--- config.mk ---
export PLATFORM = ihp-sg13g2
export DESIGN_NAME = demux1x9_reg
export DESIGN_NICKNAME = d
export VERILOG_FILES = /design/src/rtl/demux1x9_reg.sv
export SDC_FILE = /design/constraint.sdc
export NUM_CORES = 1
export LEC_CHECK = 0
export BUFFER_PORTS_ARGS = -buffer_cell sg13g2_buf_2
export CORE_MARGIN = 17
export CORE_UTILIZATION = 48
export DETAILED_ROUTE_END_ITERATION = 8
export HOLD_SLACK_MARGIN = 0.06
export PLACE_DENSITY_LB_ADDON = 0.05
export SLEW_MARGIN = 20
export SYNTH_ARGS = -nofsm -noshare
export SYNTH_HDL_FRONTEND = slang
export SYNTH_SLANG_ARGS = --single-unit
--- constraint.sdc ---
create_clock -name clk -period 18 [get_ports clk]
set_input_delay 3.6 -clock clk [delete_from_list [all_inputs] [get_ports clk]]
set_output_delay 3.6 -clock clk [all_outputs]
set_load 0.01 [all_outputs]
--- src/rtl/demux1x9_reg.sv ---
// Registered 1-to-9 write distributor: one producer, nine holding registers,
// each with a valid/ack handshake, plus slot occupancy tracking for stall control.
module demux1x9_reg #(
    parameter int WIDTH = 32
) (
    input  logic             clk,
    input  logic             reset,
    input  logic [WIDTH-1:0] in_data,
    input  logic [3:0]       sel,
    input  logic             in_valid,
    output logic             in_ready,
    output logic [WIDTH-1:0] out0,
    output logic [WIDTH-1:0] out1,
    output logic [WIDTH-1:0] out2,
    output logic [WIDTH-1:0] out3,
    output logic [WIDTH-1:0] out4,
    output logic [WIDTH-1:0] out5,
    output logic [WIDTH-1:0] out6,
    output logic [WIDTH-1:0] out7,
    output logic [WIDTH-1:0] out8,
    output logic [8:0]       out_valid,
    input  logic [8:0]       out_ack,
    output logic [3:0]       occupancy,
    output logic             full,
    output logic             empty
);

    function automatic logic [3:0] popcount9(input logic [8:0] v);
        logic [3:0] cnt;
        cnt = 4'd0;
        for (int i = 0; i < 9; i++) begin
            cnt = cnt + {3'b000, v[i]};
        end
        return cnt;
    endfunction

    logic [WIDTH-1:0] data_q [0:8];
    logic [8:0]       valid_q;
    logic [8:0]       valid_d;
    logic [3:0]       occ_q;
    logic [3:0]       occ_d;
    logic             full_q;
    logic             empty_q;
    logic [3:0]       idx_s;
    logic [8:0]       idx_oh_s;
    logic [8:0]       ack_eff_s;
    logic             ready_s;
    logic             wr_s;

    // Slot decode, readiness and next-state for valid bits and occupancy
    always_comb begin
        idx_s     = 4'd0;
        idx_oh_s  = 9'd0;
        ready_s   = 1'b0;
        wr_s      = 1'b0;
        ack_eff_s = 9'd0;
        valid_d   = valid_q;
        occ_d     = occ_q;

        // Every select value 8..15 aliases onto the last slot
        if (sel[3]) begin
            idx_s = 4'd8;
        end else begin
            idx_s = sel;
        end
        idx_oh_s  = 9'd1 << idx_s;
        ready_s   = ~valid_q[idx_s] | out_ack[idx_s];
        wr_s      = in_valid & ready_s;
        ack_eff_s = out_ack & valid_q;

        // A write overrides a same-cycle ack on its slot
        if (wr_s) begin
            valid_d = (valid_q & ~ack_eff_s) | idx_oh_s;
        end else begin
            valid_d = valid_q & ~ack_eff_s;
        end
        occ_d = occ_q + {3'b000, wr_s} - popcount9(ack_eff_s);
    end

    // Holding registers: loaded only on an accepted write, never cleared by ack
    always_ff @(posedge clk or posedge reset) begin
        if (reset) begin
            for (int k = 0; k < 9; k++) begin
                data_q[k] <= {WIDTH{1'b0}};
            end
        end else begin
            if (wr_s) begin
                data_q[idx_s] <= in_data;
            end
        end
    end

    // Valid bits, occupancy and its full/empty decode
    always_ff @(posedge clk or posedge reset) begin
        if (reset) begin
            valid_q <= 9'd0;
            occ_q   <= 4'd0;
            full_q  <= 1'b0;
            empty_q <= 1'b1;
        end else begin
            valid_q <= valid_d;
            occ_q   <= occ_d;
            full_q  <= (occ_d == 4'd9);
            empty_q <= (occ_d == 4'd0);
        end
    end

    assign in_ready  = ready_s;
    assign out_valid = valid_q;
    assign occupancy = occ_q;
    assign full      = full_q;
    assign empty     = empty_q;
    assign out0      = data_q[0];
    assign out1      = data_q[1];
    assign out2      = data_q[2];
    assign out3      = data_q[3];
    assign out4      = data_q[4];
    assign out5      = data_q[5];
    assign out6      = data_q[6];
    assign out7      = data_q[7];
    assign out8      = data_q[8];

endmodule

==> flow_summary_export.csv, run 1 <==
group,metric,value,unit
power_and_ir_drop,seqPwrFrac,58.0,%
layout,area_growth_syn_to_layout,25.2,%
sta,tns,0,ps
cts,cts_resized,0,
sta,fmax,0.125,GHz
layout,fin_util,60.8,%
run_status,status,"completed",
global_routing,grt_overflow,0,
synth,postSynthAreaPerCell,27.6,um2
detailed_routing,ant_nets,0,
worst_setup_path,worstPathArrival,4380,ps
cts,cts_tree,"done",
power_and_ir_drop,pwr-share-comb,14.6,%
placement,post-dp-hpwl,38200,um
synth,synthMuxAreaShare,24.3,%
sta,hold_viol,0,
sta,fin_worst_skew,6.54,ps
worst_setup_path,end_kind,"output port",
worst_setup_path,cpMostUsedCell,"buf_2",
worst_hold_path,hold_path_class,"flop to flop",
floorplan,nWellTaps,0,
detailed_routing,dr_wl_metal3,23000,um
synth,syn_area,22000,um2
layout,n_antenna_cell,0,
power_and_ir_drop,p_per_area,73.1,nW/um2
layout,drive_above_1_share,32.5,%
detailed_routing,drt_iter0_drc,411,
worst_setup_path,worst-path-max-fanout,7,
cts,cts.path.max_buffers,3,
worst_setup_path,critPathLaunchType,"primary input",
synth,synth_comb_area_leader,"multiplexers",
worst_hold_path,min_path_cells,1,
synth,synth_nets,843,
sta,drv_fanout,0,
global_routing,grt_pass1_vias,8442,
cts,clockRootBuffer,"buf_8",
global_routing,grt_usage,10.2,%
sta,slew_violations,0,
worst_setup_path,startpoint,"sel[0]",
power_and_ir_drop,irDropWorstVdd,0.811,mV
global_routing,grt_pass1_wl,70400,um
synth,synth_cell_types,30,
detailed_routing,wl,48700,um
worst_hold_path,holdPathEnd,"out3[20]",
floorplan,dieHeight,248,um
floorplan,die_w,248,um
power_and_ir_drop,p_leak,1340,nW
power_and_ir_drop,intPower,1.62,mW
worst_setup_path,timing.rr.start,"out_valid[7]",
worst_setup_path,slowest_stage,"a221oi_1",
worst_setup_path,cp_cell_sequence,"buf_2, mux4_1, a221oi_1, buf_2",
global_routing,grt_max_degree,9,
synth,yosys.area_share.simple,3.10,%
global_routing,antenna_found_initial,0,
cts,htree_levels,3,
worst_setup_path,critPathKind,"primary input to output port",
floorplan,fp-row-count,56,
detailed_routing,dr_total_vias,7595,
power_and_ir_drop,power,2.01,mW
worst_hold_path,hp-start,"out3[20]",
cts,clk_pin_slew,20,ps
sta,worstMarginPinSlew,614,ps
cts,clkSinkCount,303,
detailed_routing,drt-metal2-wl,25300,um
synth,synth_top_cell_by_area,"dfrbpq_1",
cts,insertion_delay,300,ps
cts,cts_setup_buffers,0,
sta,period_share,44.3,%
worst_setup_path,rrSetupSlack,15190,ps
sta,setup_viol,0,
flow_run,drv_cap,0,
detailed_routing,wl_metal4,293,um
sta,grt_setup_unrepaired,"false",
synth,synth_seq_area_share,67.6,%
floorplan,io_pins,352,
placement,io_buffers,351,
sta,finalCriticalPeriod,7980,ps
power_and_ir_drop,p_switching,0.388,mW
synth,synth_area_leaders,"dfrbpq_1, mux2_1, buf_1",
worst_setup_path,crit_required,14400,ps
placement,placedInstanceArea,25500,um2
synth,synth_warnings,1,
floorplan,core,45200,um2
detailed_routing,viasPerCell,6.12,
detailed_routing,wl_per_cell,39.2,um
worst_setup_path,reg2reg_depth,10,
detailed_routing,drc_errors,0,
synth,synth_top_cell_area_share,67.6,%
cts,hold_buffers,0,
synth,synth_compound_area_share,0.999,%
placement,routabilityCongestion,0.571,
synth,synth_xor_xnor_area_share,1.26,%
cts,cts_buffers,47,
floorplan,dieArea,61500,um2
sta,slew_headroom,75.5,%
power_and_ir_drop,clock_power_share,27.4,%
floorplan,initial_core_util,48.6,%
synth,synthCells,795,
detailed_routing,firstDrtPassIters,4,
layout,nets,1289,
synth,ys_ff_latch,303,
layout,final_area,27500,um2
power_and_ir_drop,power_switching_share,19.3,%
worst_setup_path,r2r_end,"out3[14]",
worst_setup_path,cp_slowest_stage_delay,260,ps
## layout by cell type (no fill, tap or decap), types with 2 or more instances in the layout
master and n:
nor2_1 6, buf_16 40, dfrbpq_1 303, mux2_1 289, nor4_1 3, nand4_1 2, nand2_1 14, nand2b_1 12
xor2_1 3, inv_1 11, o21ai_1 6, or2_1 3, mux4_1 2, nand3_1 8, buf_2 351, buf_1 121
buf_8 9, nor3_1 2, and2_1 3, nor2b_1 13, a22oi_1 4, a21oi_1 9, xnor2_1 16, nand2_2 2
a21o_1 2, or3_1 2
## cells in the mapped netlist
master    instances
buf_1            72
nor3_1            2
dfrbpq_1        303
mux4_1            2
nand3_1           8
a221oi_1          1
nand3b_1          1
xnor2_1          16
buf_2             3
nor2_1            6
nor2b_1          13
nand2_2           2
nand4_1           2
nand2_1          14
nor4_1            3
and4_1            1
and3_1            1
or3_1             2
mux2_1          289
a21oi_1           9
mux2_2            1
o21ai_1           6
nand2b_1         12
xor2_1            3
a22oi_1           4
or2_1             3
a21o_1            2
and2_1            3
inv_1            10
nor4_2            1
## through the flow
| step | setup WS [ps] | hold WS [ps] | instances |
|---|---|---|---|
| detailed placement | 10050 | 309 | 1192 |
| floorplan | 9080 | 325 | 795 |
| global placement | 10090 | 307 | 1192 |
| finish | 10020 | 313 | 1242 |
| global route | 9990 | 320 | 1242 |
| CTS | 10050 | 316 | 1242 |
## final cells by class
| class | count | area, um2 |
|---|---|---|
| Fill cell | 2123 | 17700 |
| Sequential cell | 303 | 14800 |
| Multi-Input combinational cell | 407 | 6520 |
| Timing Repair Buffer | 472 | 4060 |
| Clock buffer | 49 | 2030 |
| Inverter | 10 | 54.4 |
| Clock inverter | 1 | 5.44 |
## cell families (layout without fill, tap and decap cells)
kind of cell	after synthesis	count (layout)
AOI/OAI and AO/OA	22	22
xor gates and xnor gates	19	19
buffers and inverters	85	532
DFF	303	303
muxes	292	292
and+or+nand+nor	74	74
## worst max-delay path, delay by kind of cell
kind	cells	cell delay, ps
buffers and inverters	2	270
AO/OA/AOI/OAI	1	260
multiplexers	1	250
## power groups by stage
stage	logic (mW)	registers, mW	clock network (mW)
after floorplan	0.116	1.20	0
final	0.294	1.17	0.551
after CTS	0.299	1.17	0.553
after global routing	0.319	1.18	0.577
after global placement	0.295	1.18	0
after detailed placement	0.299	1.17	0
## per-layer routing
layer   global-route usage [%]  share of wire, %
Metal2                    24.0                52
Metal3                    17.4                47
Metal5                       0              0.15
Metal4                       0              0.60
## flip-flops by register name, summed over array words and instances (netlist names)
register,count
out5,32
out0,32
out7,32
out_valid,9
out3,32
out2,32
full,1
out6,32
out4,32
out8,32
empty,1
occupancy,4
out1,32
## how the worst max path moves through the flow
stage	slack, ps	end	cells past startpoint
5_1_grt	9990	in_ready	4
4_1_cts	10050	in_ready	4
3_5_place_dp	10050	in_ready	4
2_1_floorplan	9080	empty	1
6_report	10020	in_ready	4
3_3_place_gp	10090	in_ready	4
Power figures use the tool's default switching activity.
==> run 2, diff against run 1 <==
clock period = 7.6 ns   (was 18 ns; I/O delays follow)
==> run 2 against run 1 <==
Combinational power grew 140%. Sequential power is 140% higher. Highest routed layer is now Metal4. Final cell count unchanged. Clock skew about the same. Worst setup slack worse by 6200 ps. Via count is 0.76% lower. Hold slack gained 0.65 ps. Largest power group unchanged. Core utilization did not move.
==> flow_summary_export.csv, run 2 (same netlist as run 1, synthesis figures left out) <==
group,metric,value,unit
run_status,status,"completed",
power_and_ir_drop,p_leak,1340,nW
cts,clockRootBuffer,"buf_8",
global_routing,grt_overflow,0,
worst_setup_path,slowest_stage,"mux4_1",
layout,regArea,14800,um2
worst_setup_path,critPathKind,"primary input to output port",
placement,pre_cts_ws,3630,ps
detailed_routing,wl_per_cell,39.3,um
cts,cts_setup_buffers,0,
sta,fin_worst_skew,6.52,ps
floorplan,core,45200,um2
cts,cts_buffers,47,
global_routing,grt_pass1_wl,70900,um
detailed_routing,routed.top_layer,"Metal4",
sta,tns,0,ps
layout,fillers,2134,
global_routing,grt_max_degree,9,
power_and_ir_drop,power_switching_share,19.3,%
detailed_routing,dr_wl_metal3,23200,um
power_and_ir_drop,p_per_area,173,nW/um2
detailed_routing,wl,48800,um
global_routing,antenna_found_initial,0,
detailed_routing,wl_metal4,439,um
layout,final_common_cell,"buf_2",
power_and_ir_drop,pwr-share-comb,14.6,%
detailed_routing,ant_nets,0,
cts,clkSinkCount,303,
floorplan,initial_core_util,48.6,%
worst_setup_path,end_kind,"output port",
placement,dpl.cell_count,1192,
sta,setup_ws,3810,ps
floorplan,die_w,248,um
detailed_routing,drt_iter0_drc,363,
global_routing,grt_usage,10.3,%
placement,io_buffers,351,
detailed_routing,drc_errors,0,
sta,period_share,49.9,%
global_routing,grt_pass1_vias,8474,
cts,clk_pin_slew,20,ps
power_and_ir_drop,p_switching,0.917,mW
floorplan,fp-row-count,56,
layout,n_antenna_cell,0,
cts,cts_resized,0,
worst_setup_path,worst-path-max-fanout,7,
sta,hold_viol,0,
sta,hold_slack,314,ps
worst_hold_path,hold_path_class,"flop to flop",
sta,finalCriticalPeriod,3790,ps
sta,grt_setup_unrepaired,"false",
cts,cts.path.max_buffers,3,
sta,worstMarginPinSlew,377,ps
layout,fin_cells,1242,
detailed_routing,dr_total_vias,7537,
cts,insertion_delay,300,ps
cts,cts_tree,"done",
detailed_routing,firstDrtPassIters,4,
sta,drv_fanout,0,
flow_run,drv_cap,0,
floorplan,nWellTaps,0,
power_and_ir_drop,clock_power_share,27.3,%
detailed_routing,drt-metal2-wl,25100,um
worst_setup_path,cpMostUsedCell,"buf_2",
sta,slew_violations,0,
placement,routabilityCongestion,0.577,
cts,hold_buffers,0,
worst_setup_path,cp_cell_sequence,"buf_2, mux4_1, a221oi_1, buf_2",
power_and_ir_drop,irDropWorstVdd,1.46,mV
placement,post-dp-hpwl,38600,um
detailed_routing,viasPerCell,6.07,
worst_setup_path,critPathLaunchType,"primary input",
worst_setup_path,cp_slowest_stage_delay,250,ps
floorplan,io_pins,352,
power_and_ir_drop,seqPwrFrac,58.1,%
sta,setup_viol,0,
layout,layout_common_cells,"buf_2, dfrbpq_1, mux2_1, buf_1, buf_16",
cts,htree_levels,3,
layout,multi_input_area,6520,um2
worst_setup_path,crit_required,6080,ps
layout,drive_above_1_share,32.5,%
floorplan,dieHeight,248,um
worst_setup_path,worstPathArrival,2270,ps
layout,area_growth_syn_to_layout,25.2,%
power_and_ir_drop,intPower,3.84,mW
layout,nets,1289,
sta,slew_headroom,85.0,%
sta,fmax,0.264,GHz
floorplan,dieArea,61500,um2
## run 2: cell counts in the layout (fill, tap and decap cells not counted)
No cell type changed its count.
## run 2: stage by stage
step                      instance area (um2)  utilization (%)  power [mW]
after detailed placement                25500             56.3        3.49
final                                   27500             60.8        4.76
after floorplan                         22000                -        3.12
after global placement                  25500             56.3        3.49
after global routing                    27500             60.8        4.92
after CTS                               27500             60.8        4.78
## run 2: power by group through the flow
stage          combinational (mW)  sequential, mW  clock, mW
2_1_floorplan               0.275            2.84          0
3_3_place_gp                0.698            2.79          0
3_5_place_dp                0.709            2.78          0
4_1_cts                     0.707            2.77       1.31
5_1_grt                     0.753            2.80       1.36
6_report                    0.697            2.76       1.30
## run 2: cell type report
cell class | instances | share of cell area [%]
Clock buffer | 49 | 7.37
Clock inverter | 1 | 0.0198
Inverter | 10 | 0.198
Multi-Input combinational cell | 407 | 23.7
Sequential cell | 303 | 54.0
Timing Repair Buffer | 472 | 14.8
## run 2: layer usage
| metal | vias to the layer above | track usage, % |
|---|---|---|
| Metal2 | 3595 | 24.1 |
| Metal3 | 51 | 17.6 |
| Metal4 | 0 | 0.148 |
| Metal5 | - | 0 |
| Metal1 | 3891 | - |
## run 2: final timing paths
kind,endpoint,slack [ps],cells past startpoint,startpoint
max,in_ready,3810,4,sel[0]
min,out2[17],310,1,out2[17]
max reg2reg,out1[14],5000,11,out_valid[7]
min reg2reg,out2[17],310,1,out2[17]
max in group asynchronous,out3[23],4500,9,reset
min in group asynchronous,out6[15],1470,2,reset
## run 2: critical path: cells and delay by family
family	cells	cell delay, ps
compound gates	1	230
buf+inv	2	270
mux	1	250
==> run 3, diff against run 2 <==
clock period = 3.8 ns   (was 7.6 ns; I/O delays follow)
==> run 3 against run 2 <==
Non-clock buffer count up 6. Hold slack worse by 1.0 ps. Total power up 100%. Combinational power up 100%. Sequential share of layout area down 0.11 points. Clock-buffer cell count unchanged. First-iteration DRC count down 7.7%. Via count down 0.88%. Worst setup slack worse by 2600 ps. Critical path type is now primary input to flop.
==> flow_summary_export.csv, run 3 (same netlist as run 1, synthesis figures left out) <==
group,metric,value,unit
worst_setup_path,critPathKind,"primary input to flop",
run_status,status,"completed",
layout,fillers,2150,
worst_setup_path,timing.rr.start,"out_valid[0]",
worst_setup_path,worst-path-max-fanout,8,
detailed_routing,drt_iter0_drc,335,
cts,cts.path.max_buffers,3,
worst_setup_path,crit_family,"simple AND/OR/NAND/NOR gates",
floorplan,fp-row-count,56,
sta,finalCriticalPeriod,2620,ps
global_routing,grt_pass1_vias,8435,
worst_setup_path,worstPathArrival,2800,ps
detailed_routing,drc_errors,0,
cts,clockRootBuffer,"buf_8",
cts,clkSinkCount,303,
layout,n_antenna_cell,0,
floorplan,io_pins,352,
cts,cts_tree,"done",
placement,placedInstanceArea,25500,um2
floorplan,initial_core_util,48.6,%
power_and_ir_drop,p_per_area,345,nW/um2
placement,io_buffers,351,
sta,slew_headroom,73.5,%
floorplan,dieArea,61500,um2
detailed_routing,wl_per_cell,39.1,um
global_routing,grt_max_degree,9,
detailed_routing,wl,48800,um
sta,hold_viol,0,
worst_setup_path,setup.worst_path.end,"out6[15]",
power_and_ir_drop,p_switching,1.82,mW
layout,final_common_cell,"buf_2",
sta,worstMarginPinSlew,665,ps
sta,grt_setup_unrepaired,"false",
detailed_routing,viasPerCell,5.99,
placement,pre_cts_ws,835,ps
worst_setup_path,slowest_stage,"nand3_1",
placement,routabilityCongestion,0.578,
floorplan,die_w,248,um
global_routing,grt_overflow,0,
power_and_ir_drop,pwr-share-comb,14.7,%
layout,drive_above_1_share,33.0,%
detailed_routing,ant_nets,0,
detailed_routing,dr_total_vias,7471,
cts,hold_buffers,0,
worst_setup_path,cpMostUsedCell,"and2_1",
layout,area_growth_syn_to_layout,25.5,%
worst_setup_path,startpoint,"sel[0]",
worst_setup_path,cp.depth,8,
power_and_ir_drop,clock_power_share,27.2,%
power_and_ir_drop,p_leak,1330,nW
flow_run,drv_cap,0,
worst_setup_path,cp_slowest_stage_delay,560,ps
worst_setup_path,end_kind,"flop",
sta,setup_ws,1180,ps
layout,fin_util,61.0,%
worst_hold_path,min_path_cells,1,
worst_setup_path,r2r_end,"out6[15]",
cts,cts_resized,0,
sta,fin_worst_skew,6.22,ps
cts,cts_setup_buffers,0,
worst_setup_path,reg2reg_depth,8,
cts,insertion_delay,300,ps
sta,setup_viol,0,
cts,cts_buffers,47,
global_routing,antenna_found_initial,0,
placement,post-dp-hpwl,38900,um
power_and_ir_drop,seqPwrFrac,58.1,%
sta,fmax,0.382,GHz
worst_setup_path,cp_cell_sequence,"buf_2, mux4_1, a221oi_1, and2_1, and2_1, nand3_1, buf_1, mux2_1",
power_and_ir_drop,irDropWorstVdd,2.85,mV
global_routing,grt_pass1_wl,70700,um
worst_hold_path,hold_path_class,"flop to flop",
power_and_ir_drop,power_switching_share,19.2,%
sta,slew_violations,0,
worst_setup_path,critPathLaunchType,"primary input",
layout,layout_common_cells,"buf_2, dfrbpq_1, mux2_1, buf_1, buf_16",
layout,final_area,27600,um2
global_routing,grt_usage,10.3,%
floorplan,nWellTaps,0,
worst_setup_path,rrSetupSlack,1500,ps
power_and_ir_drop,intPower,7.69,mW
cts,htree_levels,3,
sta,drv_fanout,0,
worst_setup_path,crit_required,3980,ps
worst_setup_path,critPathBufInv,2,
sta,tns,0,ps
floorplan,dieHeight,248,um
cts,clk_pin_slew,20,ps
power_and_ir_drop,power,9.51,mW
sta,period_share,68.8,%
floorplan,core,45200,um2
detailed_routing,firstDrtPassIters,4,
layout,nets,1295,
==> run 3: per-stage QoR <==
stage / hold WS, ps / cells
detailed placement: 309 / 1198
global placement: 308 / 1198
global route: 321 / 1248
CTS: 316 / 1248
floorplan: 325 / 795
finish: 313 / 1248
==> run 3: area by class of cell <==
cell class / instances / area (um2) / share of cell area [%]
inverter: 10 / 56.2 / 0.204
multi-input combinational: 407 / 6520 / 23.6
clock buffer: 49 / 2030 / 7.35
clock inverter: 1 / 5.44 / 0.0197
timing repair buffer: 478 / 4120 / 14.9
sequential: 303 / 14800 / 53.8
==> run 3: worst min path at each step <==
| stage | from | to |
|---|---|---|
| 3_3_place_gp | out8[11] | out8[11] |
| 2_1_floorplan | out8[28] | out8[28] |
| 6_report | out2[14] | out2[14] |
| 5_1_grt | out2[14] | out2[14] |
| 4_1_cts | out8[21] | out8[21] |
| 3_5_place_dp | out8[20] | out8[20] |
==> run 3: power by group through the flow <==
stage / logic, mW / registers, mW / clock network (mW)
4_1_cts: 1.42 / 5.54 / 2.60
3_5_place_dp: 1.42 / 5.55 / 0
6_report: 1.40 / 5.52 / 2.59
2_1_floorplan: 0.551 / 5.63 / 0
5_1_grt: 1.52 / 5.59 / 2.72
3_3_place_gp: 1.40 / 5.57 / 0
==> run 3: layer usage <==
layer   share of wire (%)  wire length, um  track usage [%]  up-vias
Metal1                  -                -                -     3917
Metal2                 51            24800             23.7     3515
Metal3                 49            23700             18.0       39
Metal4               0.59              287           0.0141        0
Metal5                  0                0                0        -
